==> src/rtl/alu_pkg.sv <==
// Shared definitions for the sequential matrix negation unit: the FSM state
// type and the default geometry constants.
package alu_pkg;

    typedef enum logic [1:0] {
        IDLE = 2'd0,
        RUN  = 2'd1,
        DONE = 2'd2
    } state_t;

    localparam int DEF_ELEM_W = 8;
    localparam int DEF_DIM    = 5;
    localparam int DEF_LANES  = 5;

endpackage

==> src/rtl/alu_negate_lane.sv <==
// One negation lane: two's-complement negate of a single element.
// The most negative input either wraps to itself or saturates to MAX.
module alu_negate_lane #(
    parameter int ELEM_W = 8
) (
    input  logic              sat_mode,
    input  logic [ELEM_W-1:0] a,
    output logic [ELEM_W-1:0] y,
    output logic              ovf
);

    localparam logic [ELEM_W-1:0] MIN_VAL = {1'b1, {(ELEM_W-1){1'b0}}};
    localparam logic [ELEM_W-1:0] MAX_VAL = ~MIN_VAL;

    assign ovf = (a == MIN_VAL);
    assign y   = ovf ? (sat_mode ? MAX_VAL : MIN_VAL) : (ELEM_W'(0) - a);

endmodule

==> src/rtl/alu_opposite_seq_module.sv <==
// Sequential matrix negation: captures a DIM x DIM matrix on start and
// negates LANES elements per cycle, pulsing done when the result is complete.
module alu_opposite_seq_module
    import alu_pkg::*;
#(
    parameter int ELEM_W = DEF_ELEM_W,
    parameter int DIM    = DEF_DIM,
    parameter int LANES  = DEF_LANES
) (
    input  logic                      clk,
    input  logic                      rst,
    input  logic                      start,
    input  logic                      sat_mode,
    input  logic [DIM*DIM*ELEM_W-1:0] A_flat,
    output logic                      busy,
    output logic                      done,
    output logic [DIM*DIM*ELEM_W-1:0] C_flat,
    output logic [DIM*DIM-1:0]        overflow_mask,
    output logic                      overflow_flag
);

    localparam int N     = DIM * DIM;
    localparam int BEATS = (N + LANES - 1) / LANES;
    localparam int BW    = $clog2(BEATS) + 1;

    state_t                  state_reg;
    logic [BW-1:0]           beat_reg;
    logic [N*ELEM_W-1:0]     a_reg;
    logic                    sat_reg;
    logic [N*ELEM_W-1:0]     c_reg;
    logic [N-1:0]            mask_reg;
    logic                    done_reg;

    logic [ELEM_W-1:0]       lane_y [LANES];
    logic [LANES-1:0]        lane_ovf;

    // Each lane picks its element of the current beat from the captured
    // operand; lanes past the last element see zero and are never written back.
    for (genvar gi = 0; gi < LANES; gi++) begin : g_lane
        logic [ELEM_W-1:0] a_sel;

        always_comb begin
            a_sel = '0;
            for (int b = 0; b < BEATS; b++) begin
                if (beat_reg == BW'(b) && (b * LANES + gi) < N) begin
                    a_sel = a_reg[((b * LANES + gi < N) ? (b * LANES + gi) : 0) * ELEM_W +: ELEM_W];
                end
            end
        end

        alu_negate_lane #(
            .ELEM_W(ELEM_W)
        ) u_lane (
            .sat_mode(sat_reg),
            .a       (a_sel),
            .y       (lane_y[gi]),
            .ovf     (lane_ovf[gi])
        );
    end

    always_ff @(posedge clk) begin
        if (rst) begin
            state_reg <= IDLE;
            beat_reg  <= '0;
            a_reg     <= '0;
            sat_reg   <= 1'b0;
            c_reg     <= '0;
            mask_reg  <= '0;
            done_reg  <= 1'b0;
        end else begin
            case (state_reg)
                IDLE: begin
                    done_reg <= 1'b0;
                    if (start) begin
                        a_reg     <= A_flat;
                        sat_reg   <= sat_mode;
                        c_reg     <= '0;
                        mask_reg  <= '0;
                        beat_reg  <= '0;
                        state_reg <= RUN;
                    end
                end
                RUN: begin
                    beat_reg <= beat_reg + BW'(1);
                    for (int i = 0; i < N; i++) begin
                        if (beat_reg == BW'(i / LANES)) begin
                            c_reg[i*ELEM_W +: ELEM_W] <= lane_y[i % LANES];
                            mask_reg[i]               <= lane_ovf[i % LANES];
                        end
                    end
                    if (beat_reg == BW'(BEATS - 1)) begin
                        state_reg <= DONE;
                        done_reg  <= 1'b1;
                    end
                end
                DONE: begin
                    done_reg  <= 1'b0;
                    state_reg <= IDLE;
                end
                default: begin
                    done_reg  <= 1'b0;
                    state_reg <= IDLE;
                end
            endcase
        end
    end

    assign busy          = (state_reg != IDLE);
    assign done          = done_reg;
    assign C_flat        = c_reg;
    assign overflow_mask = mask_reg;
    assign overflow_flag = |mask_reg;

endmodule

==> config.mk <==
export PLATFORM = asap7
export DESIGN_NAME = alu_opposite_seq_module
export DESIGN_NICKNAME = d
export VERILOG_FILES = /design/src/rtl/alu_pkg.sv /design/src/rtl/alu_negate_lane.sv /design/src/rtl/alu_opposite_seq_module.sv
export SDC_FILE = /design/constraint.sdc
export NUM_CORES = 1
export LEC_CHECK = 0
export BUFFER_PORTS_ARGS = -buffer_cell BUFx2_ASAP7_75t_R
export CAP_MARGIN = 20
export CORE_MARGIN = 0.75
export CORE_UTILIZATION = 57
export CORNER = TC
export CTS_CLUSTER_DIAMETER = 50
export DETAILED_ROUTE_END_ITERATION = 10
export PLACE_DENSITY = 0.83
export SYNTH_ARGS = -nofsm -noshare
export SYNTH_HDL_FRONTEND = slang
export SYNTH_HIERARCHICAL = 1
export SYNTH_MINIMUM_KEEP_SIZE = 0
export SYNTH_SLANG_ARGS = --single-unit
==> constraint.sdc <==
# times in ps, capacitances in fF
create_clock -name clk -period 610 [get_ports clk]
set_input_delay 30.5 -clock clk [delete_from_list [all_inputs] [get_ports clk]]
set_output_delay 30.5 -clock clk [all_outputs]
set_load 10 [all_outputs]
==> results of run 1 <==
final cells by class:
type                    count  area [sq um]  share of cell area (%)
well taps                 166          4.84                    1.34
repair buffers           1012          75.1                    20.7
flip-flops and latches    433           126                    34.9
multi-input cells        1196           130                    35.9
clock buffers              37          10.0                    2.77
inverters                 345          15.2                    4.20
clock inverters             4         0.642                   0.177
power groups by stage:
stage | clock network, mW | registers [mW] | logic (mW)
5_1_grt | 0.671 | 0.950 | 0.552
2_1_floorplan | 0 | 0.971 | 0.379
6_report | 0.652 | 0.950 | 0.539
4_1_cts | 0.647 | 0.950 | 0.520
3_5_place_dp | 0 | 0.978 | 0.455
3_3_place_gp | 0 | 0.977 | 0.451
cell usage in the layout, fill, tap and decap left out, drive strengths merged, types with 14 or more instances in the layout:
master / n
BUF: 1049
DFFHQN: 433
INV: 348
OA211: 202
NAND2: 201
OAI21: 141
OR4: 101
OR3: 100
AO32: 90
AO21: 54
AND3: 52
AND4: 52
OR2: 46
AO222: 40
OAI22: 39
OA21: 15
OR5: 14
worst max-delay path, stage by stage (launching register included):
cell      delay [ps]
DFFHQNx1          87
AND2x2            58
AND3x1            74
AO222x2           73
OR4x1             54
OR5x1             92
NAND2x2           31
INVx1             18
OR3x1             38
OAI21x1           16
timing repair:
action,CTS,global route
hold buffers,530,17
setup buffers,0,0
endpoints found under the hold margin,203,18
cells by family (layout without fill, tap and decap cells):
logic type                count (synthesis)  in the layout  synth area share, %
xor gates and xnor gates                 15             15                0.831
and+or+nand+nor                         592            592                 19.6
DFF                                     433            433                 43.6
buffers and inverters                   551           1398                 11.5
AOI/OAI and AO/OA                       589            589                 24.5
metal layers:
layer	routed length [microns]	up-vias	part of all wire (%)
M6	5	8	0.054
M5	348	10	3.7
M3	4820	2615	52
M1	-	9318	-
M7	16	-	0.17
M2	2780	13656	30
M4	1340	362	14
stage by stage:
step | utilization (%) | setup slack, ps
final | 71.8 | 31.1
after global routing | 71.8 | 25.3
after CTS | 71.4 | 43.5
after detailed placement | 61.6 | 55.4
after global placement | 61.6 | 66.1
after floorplan | - | 146
worst min path at each step:
stage                           start          to
after floorplan           A_flat[100]  a_reg[100]
after global placement     C_flat[59]  C_flat[59]
after detailed placement   C_flat[79]  C_flat[79]
after CTS                 A_flat[149]  a_reg[149]
after global routing       A_flat[64]   a_reg[64]
final                     A_flat[152]  a_reg[152]
==> results.sh, run 1 <==
export IMPL_final_period_utilization_pct=94.9
export IMPL_yosysUniqueCellTypes=37
export IMPL_gp_congestion=0.605
export IMPL_ir_drop_mv=3.26
export IMPL_status="complete, but fails checks"
export IMPL_power_internal_mw=1.49
export IMPL_io_pins=432
export IMPL_reg2reg_slack_ps=31
export IMPL_final_area_sq_um=362
export IMPL_initial_core_util_pct=57.4
export IMPL_placed_cells=2604
export IMPL_cellLeakagePower_nw=334
export IMPL_syn_area_per_cell_sq_um=0.133
export IMPL_area_growth_pct=25.0
export IMPL_n_fill_cell=2131
export IMPL_die_area_sq_um=578
export IMPL_drt_iter0_markers=857
export IMPL_period_needed_ps=579
export IMPL_synth_area_leaders="DFFHQNx1 44%, OA211x2 8.1%, OAI21x1 5.7%, NAND2x1 5.4%, INVx1 5.2%"
export IMPL_rsz0062_at_grt="false"
export IMPL_core_region_area_sq_um=505
export IMPL_cts_buffers_inserted=23
export IMPL_cts_buffer_depth=3
export IMPL_n_antenna_cell=0
export IMPL_netSwitchingPower_mw=0.654
export IMPL_antenna_left=0
export IMPL_use_m2_pct=38.9
export IMPL_htreeDepth=1
export IMPL_placed_area_sq_um=311
export IMPL_fmax_mhz=1730
export IMPL_whs_ps=3.07
export IMPL_syn_nets=2384
export IMPL_violations="max-slew violations"
export IMPL_fin_cells=3193
export IMPL_max_slew_margin_rel_pct=-3.71
export IMPL_root_buffer="BUFx8"
export IMPL_synth_seq_cells=433
export IMPL_async_flop_share_pct=0
export IMPL_reg2reg_depth=9
export IMPL_cap_violations=0
export IMPL_drive_above_1_share_pct=46.8
export IMPL_seq_area_frac_synth_pct=43.6
export IMPL_finalSetupTns_ps=0
export IMPL_via_per_inst=8.13
export IMPL_grt_use_m3_pct=40.7
export IMPL_grt_use_total_pct=18.5
export IMPL_rows=83
export IMPL_switching_share_pct=30.6
export IMPL_hold_viol=0
export IMPL_slew_violations=60
export IMPL_start_kind="flip-flop"
export IMPL_fin_nets=3215
export IMPL_path_clk_slew_ps=19
export IMPL_seq_power_share_pct=44.4
export IMPL_m4_usage_pct=5.54
export IMPL_crit_start="beat_reg[2]"
export IMPL_synthTopCellsByCount="433 x DFFHQNx1, 341 x INVx1, 202 x OA211x2"
export IMPL_routedWlPerCell_microns=2.91
export IMPL_ctsResizeCount=0
export IMPL_hold_path_depth=4
export IMPL_drc_errors=0
export IMPL_r2r_start="beat_reg[2]"
export IMPL_ys_warn_count=37
export IMPL_hpwl_microns=5900
export IMPL_first_pass_iters=4
export IMPL_numPortBuffers=431
export IMPL_synth_most_common_cell="DFFHQNx1"
export IMPL_rr_endpoint="C_flat[97]"
export IMPL_synth_top_area_share_pct=43.6
export IMPL_setup_viol=0
export IMPL_end_kind="flip-flop"
export IMPL_worstPathMaxFanout=22
export IMPL_power_frac_comb_pct=25.2
export IMPL_fp_dieW_microns=24.0
export IMPL_crit_required_ps=680
export IMPL_worstSetupPathType="reg -> reg"
export IMPL_cts_sinks=433
export IMPL_cp_arrival_ps=649
export IMPL_pwr_share_clk_pct=30.4
export IMPL_synthFlopType="DFFHQNx1"
export IMPL_grt_pass1_vias=23369
export IMPL_clock_latency_ps=100
export IMPL_worstMarginPinSlew_ps=332
export IMPL_cellPowerDensity_nw_per_um2=5910
export IMPL_endpoint="C_flat[97]"
export IMPL_syn_instance_count=2180
export IMPL_grt_pass1_wl_microns=13500
export IMPL_hp_class="in -> reg"
export IMPL_synth_top_area_cell="DFFHQNx1"
export IMPL_syn_area_sq_um=290
export IMPL_grt_max_degree=202
export IMPL_total_power_mw=2.14
export IMPL_clock_skew_ps=14.3
export IMPL_dieHeight_microns=24.0
export IMPL_cts_tree="done"
export IMPL_wl_microns=9310
export IMPL_busiest_layer="M3"
export IMPL_vias=25969
export IMPL_grt_ovfl_total=0
Note: power is estimated with default switching activity, not from simulation.
==> run 2: changes to the inputs <==
- RECOVER_POWER: not set -> 25
==> run 2 against run 1 <==
Net effect: the flow still finishes with violations (max-slew violations); first-iteration DRC count grew 1.1%; sequential cell count unchanged; clock skew fell by 0.096 ps; routed wire length about the same; core utilization hardly changed; maximum frequency barely moved; sequential share of layout area hardly changed; critical path depth is the same; via count is 0.19% lower; worst setup slack better by 0.50 ps; clock power barely moved; critical endpoint unchanged; largest cell class unchanged.
==> results.sh, run 2 (synthesis results as in run 1) <==
export IMPL_status="complete, but fails checks"
export IMPL_violations="max-slew violations"
export IMPL_cts_setup_buffers=0
export IMPL_fin_nets=3215
export IMPL_n_antenna_cell=0
export IMPL_multiInputGateArea_sq_um=130
export IMPL_cap_violations=0
export IMPL_antenna_left=0
export IMPL_initial_core_util_pct=57.4
export IMPL_core_region_area_sq_um=505
export IMPL_drt_iter0_markers=866
export IMPL_start_kind="flip-flop"
export IMPL_die_area_sq_um=578
export IMPL_area_growth_pct=25.0
export IMPL_reg2reg_slack_ps=32
export IMPL_hold_path_depth=4
export IMPL_rows=83
export IMPL_gp_congestion=0.605
export IMPL_pre_cts_ws_ps=55.4
export IMPL_hpwl_microns=5900
export IMPL_rsz0062_at_grt="false"
export IMPL_first_pass_iters=4
export IMPL_reg2reg_depth=9
export IMPL_cts_sinks=433
export IMPL_r2r_start="beat_reg[2]"
export IMPL_fmax_mhz=1730
export IMPL_grt_use_total_pct=18.5
export IMPL_setup_ws_ps=31.6
export IMPL_clock_skew_ps=14.2
export IMPL_hold_viol=0
export IMPL_worstSetupPathType="reg -> reg"
export IMPL_hold_path_end="a_reg[152]"
export IMPL_slew_violations=71
export IMPL_grt_pass1_wl_microns=13500
export IMPL_final_cell_mix="982 x BUFx2, 433 x DFFHQNx1, 341 x INVx1, 202 x OA211x2, 179 x NAND2x1"
export IMPL_fp_dieW_microns=24.0
export IMPL_wl_microns=9300
export IMPL_grt_pass1_vias=23369
export IMPL_htreeDepth=1
export IMPL_final_util_pct=71.7
export IMPL_cts_buffer_depth=3
export IMPL_fin_cells=3193
export IMPL_finalSetupTns_ps=0
export IMPL_vias=25920
export IMPL_cp_arrival_ps=649
export IMPL_final_period_utilization_pct=94.8
export IMPL_grt_max_degree=202
export IMPL_final_common_cell="BUFx2"
export IMPL_cellLeakagePower_nw=334
export IMPL_placed_cells=2604
export IMPL_clock_latency_ps=100
export IMPL_grt_ovfl_total=0
export IMPL_worstMarginPinSlew_ps=343
export IMPL_setup_viol=0
export IMPL_rr_endpoint="C_flat[97]"
export IMPL_cellPowerDensity_nw_per_um2=5910
export IMPL_hp_class="in -> reg"
export IMPL_holdCritStartpoint="A_flat[152]"
export IMPL_dieHeight_microns=24.0
export IMPL_period_needed_ps=578
export IMPL_slowest_delay_ps=92
export IMPL_path_clk_slew_ps=19
export IMPL_cts_tree="done"
export IMPL_n_fill_cell=2134
export IMPL_register_area_sq_um=126
export IMPL_crit_chain="AND2x2 > AND3x1 > AO222x2 > OR4x1 > OR5x1 > NAND2x2 > INVx1 > OR3x1 > OAI21x1"
export IMPL_drive_above_1_share_pct=46.8
export IMPL_end_kind="flip-flop"
export IMPL_io_pins=432
export IMPL_ir_drop_mv=3.26
export IMPL_root_buffer="BUFx8"
export IMPL_via_per_inst=8.12
export IMPL_crit_required_ps=680
export IMPL_drc_errors=0
export IMPL_max_slew_margin_rel_pct=-7.27
export IMPL_routedWlPerCell_microns=2.91
export IMPL_worstPathMaxFanout=22
export IMPL_crit_slowest_cell="OR5x1"
export IMPL_cts_buffers_inserted=23
export IMPL_numPortBuffers=431
## run 2: cell types whose count changed in the layout (fill, tap and decap cells not counted)
cell,before,now
BUFx3,29,28
BUFx2,981,982
INVx4,1,0
INVx1,340,341
## run 2: critical path: cells and delay by family, from the launching register on
| kind | cells | cell delay [ps] |
|---|---|---|
| and+or+nand+nor | 6 | 347 |
| AOI/OAI and AO/OA | 2 | 89 |
| DFF | 1 | 87 |
| buffers and inverters | 1 | 18 |
## run 2: area by class of cell
| type | instances | area share, % |
|---|---|---|
| multi-input cells | 1196 | 35.9 |
| well taps | 166 | 1.34 |
| clock inverters | 4 | 0.177 |
| inverters | 345 | 4.18 |
| flip-flops and latches | 433 | 34.9 |
| clock buffers | 37 | 2.77 |
| repair buffers | 1012 | 20.7 |
## run 2: worst max path at each step
stage,to,depth (start not counted),slack (ps),from
3_3_place_gp,C_flat[58],9,66,beat_reg[2]
3_5_place_dp,C_flat[57],9,55,beat_reg[2]
6_report,C_flat[97],9,32,beat_reg[2]
5_1_grt,C_flat[98],9,25,beat_reg[2]
2_1_floorplan,C_flat[43],14,146,beat_reg[1]
4_1_cts,C_flat[99],9,44,beat_reg[2]
## run 2: power breakdown
| group | total (mW) | internal [mW] | switching (mW) |
|---|---|---|---|
| Clock | 0.652 | 0.351 | 0.301 |
| Sequential | 0.950 | 0.913 | 0.0369 |
| Combinational | 0.539 | 0.222 | 0.316 |
| Total | 2.14 | 1.49 | 0.654 |
## run 2: per-layer routing
| metal | GRT usage [%] | vias up | wire length, microns |
|---|---|---|---|
| M1 | - | 9318 | - |
| M6 | 0 | 8 | 5 |
| M4 | 5.54 | 364 | 1330 |
| M5 | 4.48 | 10 | 352 |
| M3 | 40.7 | 2597 | 4810 |
| M2 | 38.9 | 13623 | 2780 |
| M7 | 0 | - | 16 |
## run 2: repair_timing
item                      CTS  global route
hold endpoints to repair  203            18
resized for setup           0             0
hold buffers              530            17
## run 2: stage by stage
stage	instance area [sq um]	total power, mW	hold WS [ps]
final	362	2.14	3.11
after global routing	362	2.17	-0.143
after CTS	360	2.12	-11.4
after detailed placement	311	1.43	63.1
after global placement	311	1.43	62.7
after floorplan	290	1.35	49.9
==> run 3: changes to the inputs <==
==> constraint.sdc (replaced) <==
# times in ps, capacitances in fF
create_clock -name clk -period 610 [get_ports clk]
set_input_delay 122 -clock clk [delete_from_list [all_inputs] [get_ports clk]]
set_output_delay 122 -clock clk [all_outputs]
set_load 10 [all_outputs]
==> run 3 against run 2 <==
Net effect: the flow still finishes with violations (max-slew violations); worst hold slack improved by 52 ps; core utilization decreased by 7.7 points; register-to-register slack about the same; clock power increased by 3%; design area decreased by 11%; global-route usage decreased by 2.4 points; combinational power decreased by 14%; sequential power about the same; critical path depth unchanged; via count decreased by 12%; non-clock buffer count decreased by 544; sequential cell count unchanged; largest power group unchanged.
==> results.sh, run 3 (synthesis results as in run 1) <==
export IMPL_cts_sinks=433
export IMPL_period_needed_ps=578
export IMPL_fmax_mhz=1730
export IMPL_fp_dieW_microns=24.0
export IMPL_final_area_sq_um=323
export IMPL_drt_iter0_markers=934
export IMPL_rows=83
export IMPL_max_slew_margin_rel_pct=-51.7
export IMPL_ir_drop_mv=3.31
export IMPL_cap_violations=0
export IMPL_final_cell_mix="436 x BUFx2, 433 x DFFHQNx1, 341 x INVx1, 202 x OA211x2, 179 x NAND2x1"
export IMPL_grt_use_total_pct=16.1
export IMPL_vias=22794
export IMPL_ctsResizeCount=0
export IMPL_hpwl_microns=5880
export IMPL_wl_microns=8070
export IMPL_n_antenna_cell=0
export IMPL_r2r_start="beat_reg[2]"
export IMPL_initial_core_util_pct=57.4
export IMPL_core_region_area_sq_um=505
export IMPL_holdCritStartpoint="A_flat[165]"
export IMPL_worstPathMaxFanout=22
export IMPL_fin_cells=2649
export IMPL_path_clk_slew_ps=21
export IMPL_wl_m4_microns=1220
export IMPL_antenna_left=0
export IMPL_worstMarginPinSlew_ps=485
export IMPL_htreeDepth=1
export IMPL_n_fill_cell=2564
export IMPL_finalSetupTns_ps=0
export IMPL_status="complete, but fails checks"
export IMPL_clock_skew_ps=11.8
export IMPL_rsz0062_at_grt="false"
export IMPL_grt_pass1_vias=19838
export IMPL_crit_start="beat_reg[2]"
export IMPL_total_power_mw=2.08
export IMPL_cts_buffers_inserted=23
export IMPL_worst_path_buf_inv=1
export IMPL_grt_max_degree=238
export IMPL_crit_chain="AND2x2 > AND3x1 > AO222x2 > OR4x1 > OR5x1 > NAND2x2 > INVx1 > OR3x1 > OAI21x1"
export IMPL_final_period_utilization_pct=94.7
export IMPL_cp_arrival_ps=649
export IMPL_final_common_cell="BUFx2"
export IMPL_crit_required_ps=682
export IMPL_root_buffer="BUFx8"
export IMPL_worstSetupPathType="reg -> reg"
export IMPL_cellLeakagePower_nw=296
export IMPL_end_kind="flip-flop"
export IMPL_io_pins=432
export IMPL_cts_buffer_depth=3
export IMPL_slowest_delay_ps=93
export IMPL_cts_setup_buffers=0
export IMPL_via_per_inst=8.60
export IMPL_setup_viol=0
export IMPL_drive_above_1_share_pct=35.1
export IMPL_grt_ovfl_total=0
export IMPL_cellPowerDensity_nw_per_um2=6440
export IMPL_crit_slowest_cell="OR5x1"
export IMPL_fin_nets=2671
export IMPL_drc_errors=0
export IMPL_violations="max-slew violations"
export IMPL_dieHeight_microns=24.0
export IMPL_placed_cells=2605
export IMPL_cts_tree="done"
export IMPL_clock_latency_ps=97
export IMPL_routedWlPerCell_microns=3.05
export IMPL_placed_area_sq_um=311
export IMPL_start_kind="flip-flop"
export IMPL_dr_wl_m3_microns=3940
export IMPL_hp_class="in -> reg"
export IMPL_wl_m2_microns=2570
export IMPL_numPortBuffers=431
export IMPL_crit_family="simple AND/OR/NAND/NOR gates"
export IMPL_area_growth_pct=11.7
export IMPL_die_area_sq_um=578
export IMPL_gp_congestion=0.603
export IMPL_hold_viol=0
export IMPL_hold_buffers=0
export IMPL_first_pass_iters=4
export IMPL_grt_pass1_wl_microns=11800
export IMPL_slew_violations=296
-- run 3: cell types whose count changed in the layout (fill, tap and decap cells not counted) --
cell	previous run	this run
INVx3	1	3
BUFx10	7	4
INVx6	0	1
BUFx24	5	9
BUFx3	28	27
BUFx2	982	436
INVx8	1	0
-- run 3: stage by stage --
step | hold slack (ps) | setup WS [ps] | util (%)
6_report | 55.4 | 32.3 | 64.1
5_1_grt | 52.7 | 27.1 | 64.1
4_1_cts | 54.9 | 42.1 | 63.9
3_5_place_dp | 63.1 | 51.8 | 61.7
3_3_place_gp | 62.8 | 62.6 | 61.7
2_1_floorplan | 61.6 | 146 | -
-- run 3: layout make-up --
type	count	area, sq um	share of cell area, %
Tap cell	166	4.84	1.50
Timing Repair Buffer	468	35.9	11.1
Multi-Input combinational cell	1196	130	40.2
Inverter	345	15.1	4.68
Clock inverter	6	0.758	0.234
Clock buffer	35	10.5	3.24
Sequential cell	433	126	39.0
-- run 3: path summary, 6_finish.rpt --
path              depth (start not counted)  slack, ps          to
setup reg to reg                          9         32  C_flat[99]
hold / removal                            2         55  a_reg[165]
setup / recovery                          9         32  C_flat[99]
hold reg to reg                           2         62  C_flat[40]
-- run 3: where the power goes --
| group | switching (mW) | total, mW | internal (mW) |
|---|---|---|---|
| sequential | 0.0347 | 0.948 | 0.913 |
| combinational | 0.292 | 0.463 | 0.171 |
| clock | 0.300 | 0.672 | 0.373 |
| total | 0.626 | 2.08 | 1.46 |
-- run 3: layer usage --
metal  GRT usage, %  up-vias  share of wire (%)
M1                -     8230                  -
M2             36.5    12029                 32
M3             32.9     2229                 49
M4             5.45      300                 15
M5             3.93        4                4.2
M6                0        2                  0
M7                0        -              0.037
